==> src/rtl/rv32i_pkg.sv <==
// Shared types and opcode decode for the RV32I pipeline control logic.
package rv32i_pkg;

  localparam logic [6:0] OPC_OP     = 7'b0110011;
  localparam logic [6:0] OPC_OP_IMM = 7'b0010011;
  localparam logic [6:0] OPC_LOAD   = 7'b0000011;
  localparam logic [6:0] OPC_STORE  = 7'b0100011;
  localparam logic [6:0] OPC_BRANCH = 7'b1100011;
  localparam logic [6:0] OPC_JALR   = 7'b1100111;
  localparam logic [6:0] OPC_JAL    = 7'b1101111;
  localparam logic [6:0] OPC_LUI    = 7'b0110111;
  localparam logic [6:0] OPC_AUIPC  = 7'b0010111;

  typedef enum logic [1:0] {
    RUN   = 2'd0,
    DRAIN = 2'd1,
    HALT  = 2'd2
  } ctrl_state_t;

  typedef struct packed {
    logic       valid;
    logic [4:0] rd;
  } sb_entry_t;

  function automatic logic uses_rs1(input logic [6:0] opc);
    return (opc == OPC_OP) || (opc == OPC_STORE) || (opc == OPC_BRANCH) ||
           (opc == OPC_OP_IMM) || (opc == OPC_LOAD) || (opc == OPC_JALR);
  endfunction

  function automatic logic uses_rs2(input logic [6:0] opc);
    return (opc == OPC_OP) || (opc == OPC_STORE) || (opc == OPC_BRANCH);
  endfunction

  function automatic logic writes_rd(input logic [6:0] opc, input logic [4:0] rd);
    return (opc != OPC_STORE) && (opc != OPC_BRANCH) && (rd != 5'd0);
  endfunction

endpackage

==> src/rtl/rv32i_scoreboard.sv <==
// Three-slot (EX/MEM/WB) destination-register scoreboard with source match.
module rv32i_scoreboard
  import rv32i_pkg::*;
#(
  parameter int WB_BYPASS = 0
) (
  input  logic       clk,
  input  logic       reset,
  input  logic       issue,
  input  logic [4:0] issue_rd,
  input  logic       id_valid,
  input  logic       use_rs1,
  input  logic       use_rs2,
  input  logic [4:0] rs1,
  input  logic [4:0] rs2,
  output logic       hazard,
  output logic       empty
);

  sb_entry_t slot_ex, slot_mem, slot_wb;

  always_ff @(posedge clk) begin
    if (!reset) begin
      slot_ex  <= '0;
      slot_mem <= '0;
      slot_wb  <= '0;
    end else begin
      slot_ex  <= issue ? sb_entry_t'{valid: 1'b1, rd: issue_rd} : '0;
      slot_mem <= slot_ex;
      slot_wb  <= slot_mem;
    end
  end

  // With a write-through register file the WB slot can never cause a hazard.
  function automatic logic src_hit(input logic [4:0] rs);
    logic hit;
    hit = (slot_ex.valid && slot_ex.rd == rs) || (slot_mem.valid && slot_mem.rd == rs);
    if (WB_BYPASS == 0)
      hit = hit || (slot_wb.valid && slot_wb.rd == rs);
    return hit && (rs != 5'd0);
  endfunction

  always_comb begin
    hazard = id_valid && ((use_rs1 && src_hit(rs1)) || (use_rs2 && src_hit(rs2)));
    empty  = !slot_ex.valid && !slot_mem.valid && !slot_wb.valid;
  end

endmodule

==> src/rtl/rv32i_hazard_ctrl.sv <==
// Pipeline stall/flush/redirect control with drain-and-halt sequencing.
// state | meaning
// RUN   | normal issue, stalls only on RAW hazards
// DRAIN | halt requested, bubbling until the scoreboard and flush window empty
// HALT  | pipeline empty and held until resume
module rv32i_hazard_ctrl
  import rv32i_pkg::*;
#(
  parameter int WB_BYPASS    = 0,
  parameter int FLUSH_CYCLES = 2,
  parameter int CNT_W        = 32
) (
  input  logic             clk,
  input  logic             reset,
  input  logic             id_valid,
  input  logic [31:0]      id_iw,
  input  logic             ex_redirect,
  input  logic [31:0]      ex_target,
  input  logic             halt_req,
  input  logic             resume,
  output logic             if_stall,
  output logic             id_stall,
  output logic             id_bubble,
  output logic             if_flush,
  output logic             id_flush,
  output logic             pc_redirect,
  output logic [31:0]      pc_target,
  output logic             halted,
  output logic [CNT_W-1:0] stall_count,
  output logic [CNT_W-1:0] flush_count
);

  ctrl_state_t state;
  logic [1:0]  flush_cnt;
  logic        hazard, sb_empty, issue, stall, stall_inc;
  logic [6:0]  opc;
  logic [4:0]  rd, rs1, rs2;
  logic        unused_iw;

  assign opc       = id_iw[6:0];
  assign rd        = id_iw[11:7];
  assign rs1       = id_iw[19:15];
  assign rs2       = id_iw[24:20];
  assign unused_iw = ^{id_iw[31:25], id_iw[14:12], ex_target[1:0]};
  assign pc_target = {ex_target[31:2], 2'b00};

  rv32i_scoreboard #(.WB_BYPASS(WB_BYPASS)) u_sb (
    .clk      (clk),
    .reset    (reset),
    .issue    (issue),
    .issue_rd (rd),
    .id_valid (id_valid),
    .use_rs1  (uses_rs1(opc)),
    .use_rs2  (uses_rs2(opc)),
    .rs1      (rs1),
    .rs2      (rs2),
    .hazard   (hazard),
    .empty    (sb_empty)
  );

  always_comb begin
    pc_redirect = 1'b0;
    if_flush    = 1'b0;
    id_flush    = 1'b0;
    stall       = 1'b0;
    stall_inc   = 1'b0;
    if (ex_redirect) begin
      pc_redirect = 1'b1;
      if_flush    = 1'b1;
      id_flush    = 1'b1;
    end else if (flush_cnt != 2'd0) begin
      if_flush = 1'b1;
    end else if (state != RUN || hazard) begin
      stall     = 1'b1;
      stall_inc = hazard;
    end
  end

  assign if_stall  = stall;
  assign id_stall  = stall;
  assign id_bubble = stall;
  assign issue     = id_valid && !stall && !id_flush && writes_rd(opc, rd);

  always_ff @(posedge clk) begin
    if (!reset) begin
      state       <= RUN;
      halted      <= 1'b0;
      flush_cnt   <= 2'd0;
      stall_count <= '0;
      flush_count <= '0;
    end else begin
      if (ex_redirect)
        flush_cnt <= 2'(FLUSH_CYCLES - 1);
      else if (flush_cnt != 2'd0)
        flush_cnt <= flush_cnt - 2'd1;

      if (stall_inc && stall_count != '1)
        stall_count <= stall_count + CNT_W'(1);
      if (ex_redirect && flush_count != '1)
        flush_count <= flush_count + CNT_W'(1);

      case (state)
        RUN: begin
          if (halt_req) state <= DRAIN;
        end
        DRAIN: begin
          if (!halt_req) begin
            state <= RUN;
          end else if (sb_empty && flush_cnt == 2'd0 && !ex_redirect) begin
            state  <= HALT;
            halted <= 1'b1;
          end
        end
        HALT: begin
          if (resume) begin
            state  <= RUN;
            halted <= 1'b0;
          end
        end
        default: begin
          state  <= RUN;
          halted <= 1'b0;
        end
      endcase
    end
  end

endmodule

==> config.mk <==
export PLATFORM = asap7
export DESIGN_NAME = rv32i_hazard_ctrl
export DESIGN_NICKNAME = d
export VERILOG_FILES = /design/src/rtl/rv32i_pkg.sv /design/src/rtl/rv32i_scoreboard.sv /design/src/rtl/rv32i_hazard_ctrl.sv
export SDC_FILE = /design/constraint.sdc
export NUM_CORES = 1
export LEC_CHECK = 0
export BUFFER_PORTS_ARGS = -buffer_cell BUFx2_ASAP7_75t_R
export CORE_ASPECT_RATIO = 1.1
export CORE_UTILIZATION = 40
export CORNER = BC
export DETAILED_ROUTE_END_ITERATION = 10
export PLACE_DENSITY = 0.66
export SYNTH_ARGS = -nofsm -noshare
export SYNTH_HDL_FRONTEND = slang
export SYNTH_SLANG_ARGS = --single-unit
==> constraint.sdc <==
# times in ps, capacitances in fF
create_clock -name clk -period 429 [get_ports clk]
set_input_delay 107.25 -clock clk [delete_from_list [all_inputs] [get_ports clk]]
set_output_delay 107.25 -clock clk [all_outputs]
set_load 0.5 [all_outputs]
==> results of run 1 <==
power by group:
group          internal, W  switching (W)
clock network     0.000165       0.000123
registers         0.000307     0.00000268
logic            0.0000215      0.0000188
cell usage in the layout, fill, tap and decap left out, types with 2 or more instances in the layout:
cell type / n
OR5x1: 13
XNOR2x1: 2
OR2x2: 8
BUFx24: 3
OA21x2: 14
NOR2x1: 31
AO21x1: 16
AND2x2: 38
NOR3x1: 2
AND3x2: 5
XNOR2x2: 19
AND4x1: 17
INVx1: 84
OA211x2: 13
AND5x1: 7
OAI21x1: 16
DFFHQNx1: 87
NAND2x1: 13
AO21x2: 4
NAND2x2: 2
CKINVDCx5p33: 2
BUFx2: 98
OR4x1: 17
AND3x1: 26
OR3x1: 29
TIELOx1: 2
BUFx4: 9
XOR2x2: 22
AOI21x1: 11
stage by stage:
step                hold WS, ps  std cells  worst slack, ps  total power (W)  util (%)
finish                    40.37        723            53.23        0.0006374     46.49
global placement          40.50        707            56.70        0.0003617     44.59
detailed placement        40.71        707            53.65        0.0003622     44.59
global route              42.50        723            47.65        0.0006512     46.49
CTS                       40.95        723            53.17        0.0006411     46.49
floorplan                 37.78        563            86.83        0.0003563         -
worst max path at each step:
stage,end,slack (ps),start,cells past startpoint
after floorplan,id_stall,87,id_iw[17],7
after global placement,if_stall,57,id_iw[18],8
after detailed placement,id_stall,54,id_iw[17],8
after CTS,id_stall,53,id_iw[17],8
after global routing,id_stall,48,id_iw[17],8
final,id_stall,53,id_iw[17],8
worst max-delay path: cells and delay by family:
kind / cells / cell delay, ps
AO/OA/AOI/OAI: 2 / 40
AND/OR/NAND/NOR: 3 / 61
buffers and inverters: 2 / 32
XOR/XNOR: 1 / 26
registers in the layout, summed over array words and instances, names as in the netlist:
register and flops:
flush_cnt 2, flush_count 32, halted 1, stall_count 32, state 2, u_sb.slot_ex 6
u_sb.slot_mem 6, u_sb.slot_wb 6
per-layer routing:
layer,GRT usage (%),share of wire [%],vias to the layer above
M7,0,0,-
M6,0.4430,0.39,0
M5,2.820,4.8,24
M4,2.570,7.8,99
M3,14.11,49,193
M2,14.34,38,2507
M1,-,-,1954
area by class of cell:
| cell class | instances | area, µm² | share of cell area, % |
|---|---|---|---|
| Timing Repair Buffer | 99 | 7.232 | 9.197 |
| Tap cell | 100 | 2.916 | 3.709 |
| Clock buffer | 13 | 2.464 | 3.134 |
| Clock inverter | 3 | 0.7582 | 0.9642 |
| Tie cell | 2 | 0.08748 | 0.1113 |
| Multi-Input combinational cell | 335 | 36.13 | 45.95 |
| Sequential cell | 87 | 25.37 | 32.26 |
| Inverter | 84 | 3.674 | 4.673 |
cells by family (layout without fill, tap and decap cells):
kind of cell | Yosys count | after routing | share of synthesized area [%]
other | 1 | 2 | 0.06306
XOR/XNOR | 43 | 43 | 9.985
AND/OR/NAND/NOR | 210 | 210 | 28.65
buffers and inverters | 139 | 199 | 11.27
flip-flops | 87 | 87 | 36.58
AO/OA/AOI/OAI | 82 | 82 | 13.45
==> flow_metrics.tcl, run 1 <==
set metrics [dict create \
    synth.avg_cell_area_um2 0.1234 \
    grt_use_total_pct 6.991 \
    cts_setup_buffers 0 \
    synthFlopType "DFFHQNx1" \
    n_fill_cell 870 \
    grt_pass1_wl_um 2099 \
    yosysWarnings 1 \
    tightest_slew_ps 133.0 \
    synth.distinct_cells 38 \
    fmax_mhz 2661 \
    hold_viol_final 0 \
    drv_slew 0 \
    ff2ff_path_depth 7 \
    clkTransAtPathRegs_ps 21 \
    p_leak_nw 50.34 \
    io_buffers 98 \
    clock_sinks 87 \
    m4WireLength_um 101 \
    antenna_left 0 \
    synth_top_area_share_pct 36.58 \
    first_pass_iters 4 \
    rr_startpoint "stall_count[4]" \
    hold_path.class "register to register" \
    root_buffer "BUFx4" \
    setup_viol 0 \
    grt_pass1_vias 4694 \
    cp.arrival_ps 269 \
    cp-end-kind "output pin" \
    wl_m2_um 498 \
    h-tree-depth 3 \
    ctsResizeCount 0 \
    ys_ff_latch 87 \
    dp_hpwl_um 1008 \
    cts_tree "done" \
    num_rows 50 \
    critPathLaunchType "primary input" \
    powerDensity_nw_per_um2 8107 \
    critPathMaxFanout 4 \
    period_needed_ps 375.8 \
    worst_path_largest_cell_delay_ps 33 \
    cp.required_ps 322 \
    layout-drive-gt1-share_pct 39.65 \
    die_h_um 15.81 \
    wirelength_um 1298 \
    slew_headroom_pct 58.43 \
    place_area_um2 75.41 \
    grt.overflow.total 0 \
    dieArea_um2 230.1 \
    drc 0 \
    nets 688 \
    maxCapViolCount 0 \
    r2r-end "stall_count[0]" \
    outcome "finished clean" \
    avgViaCountPerCell 6.607 \
    setup_tns_ps 0 \
    crit_path_top_delay_cell "OR5x1" \
    crit_top_cell "BUFx2" \
    die_x_um 14.56 \
    clk_path_buf_depth 2 \
    cts_made_buffers 9 \
    coreArea_um2 169.1 \
    initial_core_util_pct 41.01 \
    timing.reg2reg.setup_slack_ps 121 \
    wl_m3_um 630 \
    synth_seq_area_share_pct 36.58 \
    avgRoutedWirePerCell_um 1.795 \
    area_delta_synth_final_pct 13.37 \
    critPathKind "primary input to output pin" \
    drt_iter0_drc 100 \
    dr_total_vias 4777 \
    synthArstFlopShare_pct 0 \
    design_area_um2 78.63 \
    fin_crit_sh_pct 87.59 \
    cts_hold_buf 0 \
    worstPathCellList "BUFx2 -> XNOR2x2 -> OR5x1 -> NOR2x1 -> OA31x2 -> OAI21x1 -> NAND2x1 -> BUFx2" \
    ioPinCount 173 \
    rsz0062_at_grt "false" \
    gp_congestion 0.5529 \
    clock_skew_ps 3.839 \
    num_antenna_cells 0 \
    synth_top_area_cell "DFFHQNx1" \
    synth.area.top_cells "DFFHQNx1 (37%), INVx1 (5.3%), BUFx2 (5.3%)" \
    holdCritStartpoint "stall_count[31]" \
    synthTopCellsByCount "DFFHQNx1 (87), INVx1 (84), BUFx2 (50)" \
    hold_end "stall_count[31]" \
    synth.most_common_cell "DFFHQNx1" \
    clk_latency_ps 50 \
    vdd_drop_max_v 0.002981 \
    grt_max_degree 62 \
    synthCells 562 \
    hold-path-cell-count 1 \
    syn_area_um2 69.36 \
]
(Power assumes the default switching activity.)
==> run 2, diff against run 1 <==
Settings changed: SYNTH_HIERARCHICAL from default to 1, SYNTH_MINIMUM_KEEP_SIZE from default to 0.
==> run 2 against run 1 <==
  * Sequential share of layout area decreased by 0.51 points
  * Global-route usage grew 0.44 points
  * Flip-flop and latch count stayed put
  * Die area grew 1.7%
  * Wire length up 7.3%
  * Register-to-register slack got worse by 5 ps
  * First-iteration DRC count fell by 8.0%
  * Combinational power about the same
  * Design area is 1.6% higher
  * Synthesized area rose by 2.0%
  * Clock-buffer cell count down 1
  * Maximum frequency down 0.35%
==> flow_metrics.tcl, run 2 <==
set metrics [dict create \
    clkTransAtPathRegs_ps 23 \
    m4WireLength_um 117 \
    synthTopCellsByCount "INVx1 (96), DFFHQNx1 (87), BUFx2 (46)" \
    synth.avg_cell_area_um2 0.1238 \
    period_needed_ps 377.1 \
    place_area_um2 77.35 \
    dr_total_vias 5046 \
    synth_top_area_cell "DFFHQNx1" \
    synth_top_area_share_pct 35.88 \
    worst_hold_slack_ps 39.76 \
    grt.overflow.total 0 \
    synth.distinct_cells 39 \
    ys_ff_latch 87 \
    critPathMaxFanout 6 \
    area_delta_synth_final_pct 12.99 \
    gp_congestion 0.5619 \
    grt_max_degree 46 \
    slew_headroom_pct 69.23 \
    setup_tns_ps 0 \
    clock_sinks 87 \
    critPathLaunchType "primary input" \
    cts_hold_buf 0 \
    num_antenna_cells 0 \
    fmax_mhz 2652 \
    wl_m2_um 532 \
    layout-drive-gt1-share_pct 37.40 \
    clk_path_buf_depth 2 \
    drt_iter0_drc 92 \
    wirelength_um 1393 \
    root_buffer "BUFx4" \
    timing.reg2reg.setup_slack_ps 115 \
    dp_hpwl_um 1077 \
    drc 0 \
    cp.required_ps 322 \
    nets 704 \
    setup_viol 0 \
    ioPinCount 173 \
    clock_skew_ps 3.761 \
    vdd_drop_max_v 0.002190 \
    outcome "finished clean" \
    hold_viol_final 0 \
    hold_path.class "register to register" \
    clk_latency_ps 50 \
    synth.most_common_cell "INVx1" \
    critPathKind "primary input to output pin" \
    design_area_um2 79.90 \
    io_buffers 98 \
    cts_setup_buffers 0 \
    maxCapViolCount 0 \
    avgRoutedWirePerCell_um 1.880 \
    wl_m3_um 679 \
    synth.area.top_cells "DFFHQNx1 (36%), INVx1 (5.9%), XNOR2x2 (5.7%)" \
    grt_pass1_vias 4911 \
    p_leak_nw 50.53 \
    final_common_cell "BUFx2" \
    initial_core_util_pct 40.64 \
    avgViaCountPerCell 6.810 \
    tightest_slew_ps 98.46 \
    dieArea_um2 234.0 \
    die_x_um 14.68 \
    num_rows 51 \
    die_h_um 15.95 \
    synth_seq_area_share_pct 35.88 \
    cp-end-kind "output pin" \
    synthCells 571 \
    top_regs "flush_count x32, stall_count x32" \
    first_pass_iters 4 \
    powerDensity_nw_per_um2 7671 \
    coreArea_um2 174.0 \
    cp.arrival_ps 270 \
    synthFlopType "DFFHQNx1" \
    ctsResizeCount 0 \
    grt_pass1_wl_um 2247 \
    cts_made_buffers 9 \
    most-common-layout-cells "BUFx2 (98), INVx1 (96), DFFHQNx1 (87)" \
    yosysWarnings 33 \
    synthArstFlopShare_pct 0 \
    cts_tree "done" \
    h-tree-depth 3 \
    antenna_left 0 \
    rsz0062_at_grt "false" \
    fin_crit_sh_pct 87.90 \
    drv_slew 0 \
    syn_area_um2 70.71 \
    grt_use_total_pct 7.431 \
]
run 2: cell types whose count changed after synthesis, moves of 5 or more:
cell and change:
XOR2x2 -14, XNOR2x1 +9, OAI21x1 -5, NOR3x1 +7, AND3x2 -5, OR4x1 +9
AND2x2 +6, OR5x1 -6, OR3x1 -7, NOR2x1 -10, AND3x1 +8, INVx1 +12
XNOR2x2 +6
run 2: per-stage QoR:
| step | worst slack (ps) | power [W] | std cells | util (%) |
|---|---|---|---|---|
| after floorplan | 61.19 | 0.0003547 | 572 | - |
| after global placement | 31.50 | 0.0003613 | 725 | 44.45 |
| after detailed placement | 31.10 | 0.0003619 | 725 | 44.45 |
| after CTS | 51.82 | 0.0006169 | 741 | 45.92 |
| after global routing | 47.66 | 0.0006275 | 741 | 45.92 |
| final | 51.92 | 0.0006129 | 741 | 45.92 |
run 2: worst paths after layout:
kind                   startpoint         endpoint  cells after the start
setup / recovery        id_iw[16]        id_bubble                      9
hold / removal    flush_count[31]  flush_count[31]                      1
setup reg to reg  u_sb/slot_ex[0]  stall_count[31]                     10
hold reg to reg   flush_count[31]  flush_count[31]                      1
run 2: power breakdown:
part	leakage [nW]	total, W	switching (W)	internal (W)
clock	2.28	0.000263	0.000115	0.000148
sequential	14.3	0.000309	0.00000303	0.000306
combinational	33.9	0.0000400	0.0000201	0.0000199
run 2: cells by family after synthesis:
logic type             Yosys count  synth area share (%)
AND/OR/NAND/NOR                222                 30.62
buffers and inverters          145                 11.26
flip-flops                      87                 35.88
AO/OA/AOI/OAI                   72                 11.98
XOR/XNOR                        44                 10.21
other                            1               0.06186
run 2: final cells by class:
class,count,area [µm²]
multi-input combinational,338,37.34
inverter,96,4.199
tap,102,2.974
sequential,87,25.37
tie,2,0.08748
clock inverter,4,0.3208
clock buffer,12,2.231
timing repair buffer,100,7.377
fill,916,94.10
run 2: per-layer routing:
layer  track usage [%]  share of wire (%)
M7                   0                  0
M5               2.955                4.5
M6              0.2475               0.14
M3               15.14                 49
M2               15.47                 38
M4               2.499                8.4
run 2: worst max-delay path, cell delays in order:
cell,delay [ps]
BUFx2,17
XOR2x2,21
AND4x1,12
OA211x2,25
OR3x1,20
AO32x2,28
OAI21x1,13
INVx1,11
BUFx2,15
